File: src/rtl/systolic_feeder.sv
`default_nettype none
// ============================================================================
//  Module   : systolic_feeder
//  Function : Re-times one ROW-lane feature vector per beat into the diagonal
//             wavefront of systolic_array; pulses done once a tile is injected.
//  Revision : 1.0  initial release
// ============================================================================
module systolic_feeder #(
  parameter int WIDTH = 8,
  parameter int ROW   = 4
) (
  input  logic                 clk_in2,
  input  logic                 nrst_in2,
  input  logic                 s_valid,
  output logic                 s_ready,
  input  logic [ROW*WIDTH-1:0] s_data,
  input  logic                 s_last,
  output logic [ROW*WIDTH-1:0] feature_out,
  output logic [ROW-1:0]       in_en,
  output logic                 busy,
  output logic                 done
);

  localparam int                c_CNT_W      = $clog2(ROW) + 1;
  localparam logic [c_CNT_W-1:0] c_DRAIN_LOAD = c_CNT_W'(ROW - 1);
  localparam logic [c_CNT_W-1:0] c_CNT_ONE    = c_CNT_W'(1);

  typedef enum logic [1:0] {
    S_IDLE   = 2'd0,
    S_STREAM = 2'd1,
    S_DRAIN  = 2'd2
  } state_t;

  state_t              r_state;
  logic [c_CNT_W-1:0]  r_cnt;
  logic                r_done;
  logic                w_accept;

  // Ready depends only on state and reset, never on s_valid.
  assign s_ready  = nrst_in2 & (r_state != S_DRAIN);
  assign w_accept = s_valid & s_ready;
  assign busy     = (r_state != S_IDLE);
  assign done     = r_done;

  always_ff @(posedge clk_in2) begin
    if (!nrst_in2) begin
      r_state <= S_IDLE;
      r_cnt   <= '0;
      r_done  <= 1'b0;
    end else begin
      r_done <= 1'b0;
      case (r_state)
        S_IDLE, S_STREAM: begin
          if (w_accept) begin
            if (s_last) begin
              r_state <= S_DRAIN;
              r_cnt   <= c_DRAIN_LOAD;
            end else begin
              r_state <= S_STREAM;
            end
          end
        end
        S_DRAIN: begin
          if (r_cnt == '0) begin
            r_state <= S_IDLE;
            r_done  <= 1'b1;
          end else begin
            r_cnt <= r_cnt - c_CNT_ONE;
          end
        end
        default: begin
          r_state <= S_IDLE;
          r_cnt   <= '0;
        end
      endcase
    end
  end

  // Lane r is an (r+1)-deep chain; non-accept edges inject a zero bubble.
  for (genvar r = 0; r < ROW; r++) begin : g_lane
    logic [r:0][WIDTH-1:0] r_tap_d;
    logic [r:0]            r_tap_v;

    always_ff @(posedge clk_in2) begin
      if (!nrst_in2) begin
        r_tap_d <= '0;
        r_tap_v <= '0;
      end else begin
        r_tap_d[0] <= w_accept ? s_data[r*WIDTH +: WIDTH] : '0;
        r_tap_v[0] <= w_accept;
        for (int i = 1; i <= r; i++) begin
          r_tap_d[i] <= r_tap_d[i-1];
          r_tap_v[i] <= r_tap_v[i-1];
        end
      end
    end

    assign feature_out[r*WIDTH +: WIDTH] = r_tap_d[r];
    assign in_en[r]                      = r_tap_v[r];
  end

endmodule
`default_nettype wire

File: config.mk
export PLATFORM = ihp-sg13g2
export DESIGN_NAME = systolic_feeder
export DESIGN_NICKNAME = d
export VERILOG_FILES = /design/src/rtl/systolic_feeder.sv
export SDC_FILE = /design/constraint.sdc
export NUM_CORES = 1
export LEC_CHECK = 0
export BUFFER_PORTS_ARGS = -buffer_cell sg13g2_buf_4
export CORE_AREA = 18 18 120 123
export DETAILED_ROUTE_END_ITERATION = 10
export DIE_AREA = 0 0 138 141
export GPL_ROUTABILITY_DRIVEN = 0
export MAX_ROUTING_LAYER = Metal4
export PLACE_DENSITY = 0.88
export SLEW_MARGIN = 20
export SYNTH_ARGS = -nofsm -noshare
export SYNTH_HDL_FRONTEND = slang
export SYNTH_SLANG_ARGS = --single-unit
File: constraint.sdc
create_clock -name clk_in2 -period 1.6 [get_ports clk_in2]
set_input_delay 0.4 -clock clk_in2 [delete_from_list [all_inputs] [get_ports clk_in2]]
set_output_delay 0.4 -clock clk_in2 [all_outputs]
set_load 0.05 [all_outputs]
Word-level counts from Yosys, hierarchy flattened --
Index checks and enable logic that the tools add are counted.
Storage, ports and cells: word-level logic and storage cells 44, register bits after elaboration 96, input bits 36, output and inout bits 39
Operators by class: equality and inequality tests 7, reductions and logical operators 8, bitwise gates (word level) 2, add/subtract/negate cells 1, mux-type cells 9
Operators by type and width (number):
- $ne A2 B2 Y1 const B | 5
- $mux W3 | 3
- $mux W2 | 3
- $pmux W3 S2 | 1
- $reduce_and A2 Y1 | 3
- $pmux W2 S2 | 1
- $logic_not A3 Y1 | 1
- $reduce_and A3 Y1 | 1
- $sub A3 B1 Y3 const B | 1
- $and A1 B1 Y1 | 2
- $eq A2 B1 Y1 const B | 1
- $eq A2 B2 Y1 const B | 1
- $logic_not A2 Y1 | 1
- $reduce_bool A2 Y1 | 1
- $reduce_or A2 Y1 | 1
- $mux W1 | 1

Logic depth before layout (Yosys ltp) --
Gate-level depths: netlist (run 1).
word-level depth 5, gate-level depth with buffers 5, gate-level depth less buffers 3

Least setup slack after synthesis (run 1) --
Ideal clock, no wire load.
kind input to output, start input port nrst_in2, end output port s_ready, required time 1.200 ns, buffers on the path 1, stages 3, path slack 0.312 ns, data arrival time 0.888 ns, cell sequence buf_2 -> inv_1 -> nor2_1
Between the ends: longest elaborated chain between the ends 1
Ends and longest elaborated chain:
- from (decl) | line 13 | input logic nrst_in2,
- $and A1 B1 Y1 | line 40 | assign s_ready = nrst_in2 & (r_state != S_DRAIN);
- to (decl) | line 15 | output logic s_ready,
Every way passes these cells.

Final worst setup path (run 1) --
start register r_state[1], end output port s_ready
Between the ends: longest elaborated chain between the ends 2
Ends and longest elaborated chain:
- from (decl) | line 34 | state_t r_state;
- from (signal assigned) | line 47 | r_state <= S_IDLE;
- from (signal assigned) | line 56 | r_state <= S_DRAIN;
- from (signal assigned) | line 59 | r_state <= S_STREAM;
- $ne A2 B2 Y1 | line 40
- $and A1 B1 Y1 | line 40
Every way passes these cells.

==> results.yml, run 1 <==
setup_path:
  criticalPathCategory: "reg2out"
  end_kind: "output pin"
  cp.arrival_ps: 940
  cp_max_fo: 8
  crit_required_ps: 1200
  critPathLaunchType: "flop"
power_and_ir_drop:
  p_total_mw: 4.64
  power.density_mw_per_mm2: 604
  total_leakage_power_nw: 225
  vdd_drop_max_mv: 5.62
floorplanning:
  io_pins: 75
  std_cell_rows: 27
  initial_core_util_pct: 55.5
  die_area_sq_mm: 0.0195
  die_x_microns: 138
  dieHeight_microns: 141
  well_tap_count: 0
  core_sq_mm: 0.0104
grt:
  grt_max_degree: 17
  grt_pass1_wl_microns: 12500
  antenna_found_initial: 0
  overflow: 0
  grt_pass1_vias: 1780
  track_usage_pct: 8.58
outcome:
  violations: "max-fanout violations"
  outcome: "complete, but fails checks"
sta:
  tightest_slew_ps: 188
  hold_viol: 0
  tns_ps: 0
  drv_fanout: 1
  max_slew_margin_pct: 92.5
  finClkSkew_ps: 2.93
  hold_ws_ps: 213
  rsz0062_at_grt: "false"
  drv_slew: 0
  clock.fmax_mhz: 744
  period_minus_slack_ps: 1340
  final.period_utilization_pct: 84.0
  setup_violations: 0
worst_hold_path:
  holdCritPathClass: "in2reg"
synth:
  synth_top_area_cell: "dfrbpq_1"
  ys_top_cells_by_area: "dfrbpq_1 76%, and2_1 14%, buf_1 3.8%"
  synth_top_area_share_pct: 76.5
  syn_inst: 240
  synth_common_cells: "90 x dfrbpq_1, 86 x and2_1, 30 x buf_1"
  ys_ff_latch: 90
  ys_warn_count: 1
  synth_most_common_cell: "dfrbpq_1"
  yosys.cell_types.count: 19
  synth_area_per_cell_sq_um: 24.0
  yosysSeqAreaShare_pct: 76.5
  synth.cell_area_sq_mm: 0.00576
  synth-main-ff-cell: "dfrbpq_1"
cts:
  ctsLongestPathBuffers: 2
  clk_pin_slew_ps: 40
  cts_tree: "done"
  insertion_delay_ps: 330
  clock_sink_count: 90
  ctsResizeCount: 0
  postCtsHoldBufs: 0
  htree_levels: 4
  cts_setup_buffers: 0
  cts-buffers-inserted: 17
  cts-root-buf: "buf_4"
drt:
  drt_iter0_markers: 81
  vias_per_cell: 4.11
  drc: 0
  totalWireLength_microns: 7840
  wl_metal3_microns: 2850
  firstDrtPassIters: 4
  detail_route.wl_per_cell_microns: 19.4
  vias: 1655
  route.metal4.wl_microns: 36
  drt-metal2-wl_microns: 4950
  topRoutingLayerUsed: "Metal4"
  ant_nets: 0
placement:
  hpwl_microns: 6370
  io_buffers: 74
  dp.cells: 380
final_layout:
  nNetsFinal: 435
  area_delta_synth_final_pct: 33.1
  final_core_util_pct: 73.9
  drive_gt1_share_pct: 22.8
  final_cells: 403
  antennaDiodeCount: 0
flow_run:
  cap_violations: 0
-- power by group --
part	internal (mW)	switching, mW	total [mW]
logic	0.101	0.119	0.219
registers	3.12	0.0159	3.14
clock network	0.764	0.516	1.28
total	3.99	0.650	4.64
-- through the flow --
stage | area, sq um | setup slack, ps
after floorplan | 6410 | 312
after global placement | 7250 | 442
after detailed placement | 7250 | 403
after CTS | 7670 | 248
after global routing | 7670 | 145
final | 7670 | 255
-- layout make-up --
type	count	area, sq um
repair buffers	86	1160
flip-flops and latches	90	4410
multi-input cells	112	1020
clock buffers	17	392
inverters	2	10.9
tie cells	90	653
fillers	438	2710
clock inverters	6	32.7
-- cell families after synthesis --
family / after synthesis / share of synthesized area (%)
AO/OA/AOI/OAI: 7 / 1.13
buffers and inverters: 37 / 5.76
flip-flops: 90 / 76.5
other: 1 / 0.126
AND/OR/NAND/NOR: 105 / 16.5
-- metal layers --
layer   track usage (%)  up-vias
Metal3             8.18       13
Metal4                0        0
Metal2             17.7      617
Metal5                -        -
Metal1                -     1025
-- flip-flops by register name (all words and copies together), names as in the netlist --
signal / flops
done: 1
feature_out: 24
g_lane.r_tap_d: 56
g_lane.r_tap_v: 4
r_cnt: 3
r_state: 2
-- critical path: stages (launching register included) --
cell	delay (ps)
dfrbpq_1	260
nor2b_1	190
nor2_1	60
buf_4	110
-- layout by cell type (no fill, tap or decap) --
| cell | count |
|---|---|
| tiehi | 90 |
| or2_1 | 2 |
| nor3_1 | 3 |
| buf_4 | 75 |
| buf_8 | 16 |
| and2_1 | 86 |
| o21ai_1 | 3 |
| nor2_1 | 5 |
| or2_2 | 1 |
| a22oi_1 | 1 |
| inv_1 | 8 |
| dfrbpq_1 | 90 |
| nor2b_1 | 2 |
| nand2_1 | 1 |
| a21oi_1 | 3 |
| and3_1 | 1 |
| nand2b_1 | 3 |
| buf_1 | 12 |
| or3_1 | 1 |
-- final timing paths --
kind / startpoint / to / slack [ps] / cells past startpoint
max: r_state[1] / s_ready / 260 / 3
min reg2reg: g_lane[2].r_tap_d[6] / g_lane[2].r_tap_d[14] / 260 / 1
min: s_data[16] / g_lane[2].r_tap_d[0] / 210 / 2
max reg2reg: r_state[0] / g_lane[1].r_tap_d[0] / 550 / 5
(Power assumes the default switching activity.)
==> run 2, diff against run 1 <==
CORE_AREA = 18 18 129 132   (was 18 18 120 123)
DIE_AREA = 0 0 147 150   (was 0 0 138 141)
PLACE_DENSITY = 0.79   (was 0.88)
clock period = 1.2 ns   (was 1.6 ns; I/O delays follow)
==> run 2 against run 1 <==
Compared with the run above: total power rose by 33%; highest routed layer unchanged; sequential share of layout area decreased by 0.43 points; worst hold slack worse by 99 ps; the flow still finishes with violations (max-fanout violations); die area is 13% higher; register-to-register slack worse by 370 ps; clock-buffer cell count unchanged.
==> results.yml, run 2 (synthesized netlist as in run 1, its figures left out) <==
worst_hold_path:
  holdPathStages: 2
  holdCritStartpoint: "s_data[4]"
  holdPathEnd: "g_lane[0].r_tap_d[4]"
  holdCritPathClass: "in2reg"
drt:
  firstDrtPassIters: 4
  totalWireLength_microns: 7230
  drt_iter0_markers: 30
  vias_per_cell: 4.04
  ant_nets: 0
  drc: 0
  detail_route.wl_per_cell_microns: 17.7
  vias: 1652
setup_path:
  crit_required_ps: 900
  worstReg2RegStart: "r_state[0]"
  critPathLaunchType: "flop"
  r2r-end: "g_lane[2].r_tap_d[7]"
  criticalPathCategory: "reg2out"
  cp.arrival_ps: 810
  ff2ff_path_depth: 4
  end_kind: "output pin"
  rrSetupSlack_ps: 180
  cp_max_fo: 7
sta:
  setup_ws_ps: 85.2
  finClkSkew_ps: 4.42
  rsz0062_at_grt: "false"
  period_minus_slack_ps: 1110
  final.period_utilization_pct: 92.9
  hold_viol: 0
  tns_ps: 0
  drv_slew: 0
  max_slew_margin_pct: 92.5
  drv_fanout: 1
  clock.fmax_mhz: 897
  setup_violations: 0
  tightest_slew_ps: 187
  hold_ws_ps: 114
grt:
  antenna_found_initial: 0
  overflow: 0
  grt_max_degree: 17
  grt_pass1_wl_microns: 11600
  grt_pass1_vias: 1796
  track_usage_pct: 7.02
floorplanning:
  std_cell_rows: 29
  well_tap_count: 0
  dieHeight_microns: 150
  io_pins: 75
  die_area_sq_mm: 0.0221
  core_sq_mm: 0.0121
  die_x_microns: 147
  initial_core_util_pct: 47.6
cts:
  insertion_delay_ps: 330
  cts-buffers-inserted: 17
  clk_pin_slew_ps: 30
  postCtsHoldBufs: 0
  ctsLongestPathBuffers: 2
  cts-root-buf: "buf_4"
  clock_sink_count: 90
  cts_tree: "done"
  htree_levels: 4
final_layout:
  multi_input_area_sq_mm: 0.00102
  final-seq-area_sq_mm: 0.00441
  largest_reg_flops: 56
  final_core_util_pct: 63.9
  layout_commonest_cell: "tiehi"
  area_delta_synth_final_pct: 34.2
  antennaDiodeCount: 0
  fillers: 587
  mostFrequentLayoutCells: "90 x tiehi, 89 x dfrbpq_1, 86 x and2_1"
  drive_gt1_share_pct: 23.2
  final_cells: 409
  largest_register: "g_lane.r_tap_d"
  nNetsFinal: 441
power_and_ir_drop:
  total_leakage_power_nw: 326
  power.density_mw_per_mm2: 799
  vdd_drop_max_mv: 5.69
placement:
  hpwl_microns: 5750
  dp_slack_ps: 130
  io_buffers: 74
  dp.cells: 382
outcome:
  violations: "max-fanout violations"
  outcome: "complete, but fails checks"
flow_run:
  cap_violations: 0
run 2: worst max path at each step:
stage | start | slack, ps | cells after the start | end
after floorplan | nrst_in2 | 110 | 3 | s_ready
after global placement | nrst_in2 | 150 | 4 | g_lane[0].r_tap_d[0]
after detailed placement | nrst_in2 | 130 | 4 | g_lane[2].r_tap_d[7]
after CTS | r_state[1] | 20 | 3 | s_ready
after global routing | r_state[1] | 20 | 3 | s_ready
final | r_state[1] | 90 | 3 | s_ready
run 2: per-stage QoR:
step | power, mW | area (sq um)
detailed placement | 4.52 | 7260
floorplan | 4.40 | 6410
CTS | 6.23 | 7690
finish | 6.18 | 7740
global route | 6.39 | 7740
global placement | 4.51 | 7260
run 2: critical path: stages (launching register included):
cell      delay (ps)
dfrbpq_2         220
nor2b_2          130
nor2_2            50
buf_8             90
run 2: power by group:
group / switching [mW] / internal, mW / total (mW)
Clock: 0.684 / 1.02 / 1.70
Sequential: 0.0199 / 4.16 / 4.18
Combinational: 0.157 / 0.140 / 0.297
run 2: layout make-up:
cell class / instances / share of cell area, %
clock buffer: 17 / 5.07
clock inverter: 6 / 0.422
inverter: 2 / 0.141
multi-input combinational: 112 / 13.2
sequential: 90 / 57.0
tie: 90 / 8.44
timing repair buffer: 92 / 15.7
run 2: timing repair:
item,in CTS,in global routing
setup buffers,0,4
gates resized for setup,2,2
endpoints found under the setup margin,1,1
run 2: routing by layer:
layer | vias to the layer above | wire length, microns | part of all wire, % | track usage (%)
Metal3 | 3 | 2980 | 41 | 7.70
Metal1 | 1035 | - | - | -
Metal4 | 0 | 7 | 0.097 | 0
Metal5 | - | 0 | 0 | -
Metal2 | 614 | 4250 | 59 | 13.1
==> run 3, diff against run 2 <==
CORE_AREA = 18 18 120 123   (was 18 18 129 132)
DIE_AREA = 0 0 138 141   (was 0 0 147 150)
PLACE_DENSITY = 0.88   (was 0.79)
clock period = 1.41 ns   (was 1.2 ns; I/O delays follow)
==> run 3 against run 2 <==
Compared with the run above: the flow still finishes with violations (max-fanout violations); sequential share of layout area increased by 0.43 points; global-route usage rose by 1.5 points; via count rose by 0.36%; non-clock buffer count down 6; first-iteration DRC count increased to 2.9 times the previous value; total power down 15%; critical path depth did not move; die area is 12% lower; clock-buffer cell count did not move; setup slack improved by 13 ps; sequential cell count unchanged; worst hold slack improved by 49 ps; largest power group unchanged; highest routed layer unchanged.
==> results.yml, run 3 (synthesized netlist as in run 1, its figures left out) <==
drt:
  drc: 0
  ant_nets: 0
  vias_per_cell: 4.11
  totalWireLength_microns: 7900
  vias: 1658
  detail_route.wl_per_cell_microns: 19.6
  firstDrtPassIters: 4
  drt_iter0_markers: 86
cts:
  postCtsHoldBufs: 0
  cts-buffers-inserted: 17
  ctsLongestPathBuffers: 2
  cts_tree: "done"
  ctsResizeCount: 0
  clk_pin_slew_ps: 30
  htree_levels: 4
  insertion_delay_ps: 330
  clock_sink_count: 90
  cts_setup_buffers: 0
  cts-root-buf: "buf_4"
setup_path:
  critPathLaunchType: "flop"
  crit_required_ps: 1060
  cp.arrival_ps: 960
  criticalPathCategory: "reg2out"
  critical-path-max-stage-delay_ps: 250
  path_buf_inv: 1
  cp_max_fo: 8
  end_kind: "output pin"
  path_delay_family: "simple AND/OR/NAND/NOR gates"
  critical_path.cell_chain: "nor2b_1 -> nor2_1 -> buf_4"
  slowest_stage: "dfrbpq_1"
sta:
  setup_violations: 0
  drv_slew: 0
  final.period_utilization_pct: 93.0
  max_slew_margin_pct: 92.4
  rsz0062_at_grt: "false"
  tightest_slew_ps: 191
  hold_viol: 0
  tns_ps: 0
  drv_fanout: 1
  finClkSkew_ps: 2.81
  clock.fmax_mhz: 762
  period_minus_slack_ps: 1310
grt:
  antenna_found_initial: 0
  grt_pass1_wl_microns: 12400
  track_usage_pct: 8.48
  grt_pass1_vias: 1849
  overflow: 0
  grt_max_degree: 17
floorplanning:
  initial_core_util_pct: 55.5
  std_cell_rows: 27
  dieHeight_microns: 141
  core_sq_mm: 0.0104
  io_pins: 75
  well_tap_count: 0
  die_x_microns: 138
  die_area_sq_mm: 0.0195
outcome:
  outcome: "complete, but fails checks"
  violations: "max-fanout violations"
final_layout:
  area_delta_synth_final_pct: 33.1
  largest_reg_flops: 56
  final_area_sq_mm: 0.00767
  nNetsFinal: 435
  drive_gt1_share_pct: 22.8
  largest_register: "g_lane.r_tap_d"
  mostFrequentLayoutCells: "90 x dfrbpq_1, 90 x tiehi, 86 x and2_1"
  antennaDiodeCount: 0
power_and_ir_drop:
  power.density_mw_per_mm2: 687
  vdd_drop_max_mv: 5.45
  total_leakage_power_nw: 229
placement:
  io_buffers: 74
  dpl_cell_area_sq_mm: 0.00725
  hpwl_microns: 6220
flow_run:
  cap_violations: 0
worst_hold_path:
  holdCritPathClass: "in2reg"
==> run 3: cell count changes in the layout (fill, tap and decap cells not counted), sizes merged <==
cell,delta
buf,-6
==> run 3: metrics by stage <==
stage	utilization [%]	instances	total power, mW	hold WS, ps	setup WS, ps
after floorplan	-	329	3.75	249	217
after global placement	69.8	380	3.83	250	344
after detailed placement	69.8	380	3.85	251	336
after CTS	73.9	403	5.31	148	95.3
after global routing	73.9	403	5.44	130	19.7
final	73.9	403	5.27	163	98.5
==> run 3: worst register-to-register path, stage delays in order (launching register included) <==
cell	delay [ps]
dfrbpq_1	230
nand2b_1	110
and3_1	190
buf_1	200
and2_1	130
==> run 3: final timing paths <==
| kind | depth (start not counted) | end | slack (ps) | from |
|---|---|---|---|---|
| worst min-delay path | 2 | g_lane[0].r_tap_d[1] | 160 | s_data[1] |
| worst max register to register | 4 | g_lane[0].r_tap_d[7] | 430 | r_state[0] |
| worst max-delay path | 3 | s_ready | 100 | r_state[1] |
| worst min register to register | 1 | g_lane[2].r_tap_d[9] | 260 | g_lane[2].r_tap_d[1] |
==> run 3: cell type report <==
cell class,count,area [sq um]
sequential,90,4410
tie,90,653
multi-input combinational,112,1020
clock buffer,17,392
fill,416,2710
inverter,2,10.9
timing repair buffer,86,1160
clock inverter,6,32.7
==> run 3: layer usage <==
layer / vias up / wire, microns / part of all wire [%] / global-route usage [%]
Metal2: 623 / 4970 / 63 / 17.7
Metal4: 0 / 66 / 0.84 / 0
Metal3: 11 / 2860 / 36 / 7.95
Metal1: 1024 / - / - / -
Metal5: - / 0 / 0 / -
==> run 3: power breakdown <==
part	internal, mW	switching, mW
combinational	0.114	0.136
clock	0.867	0.590
sequential	3.54	0.0186
total	4.53	0.744
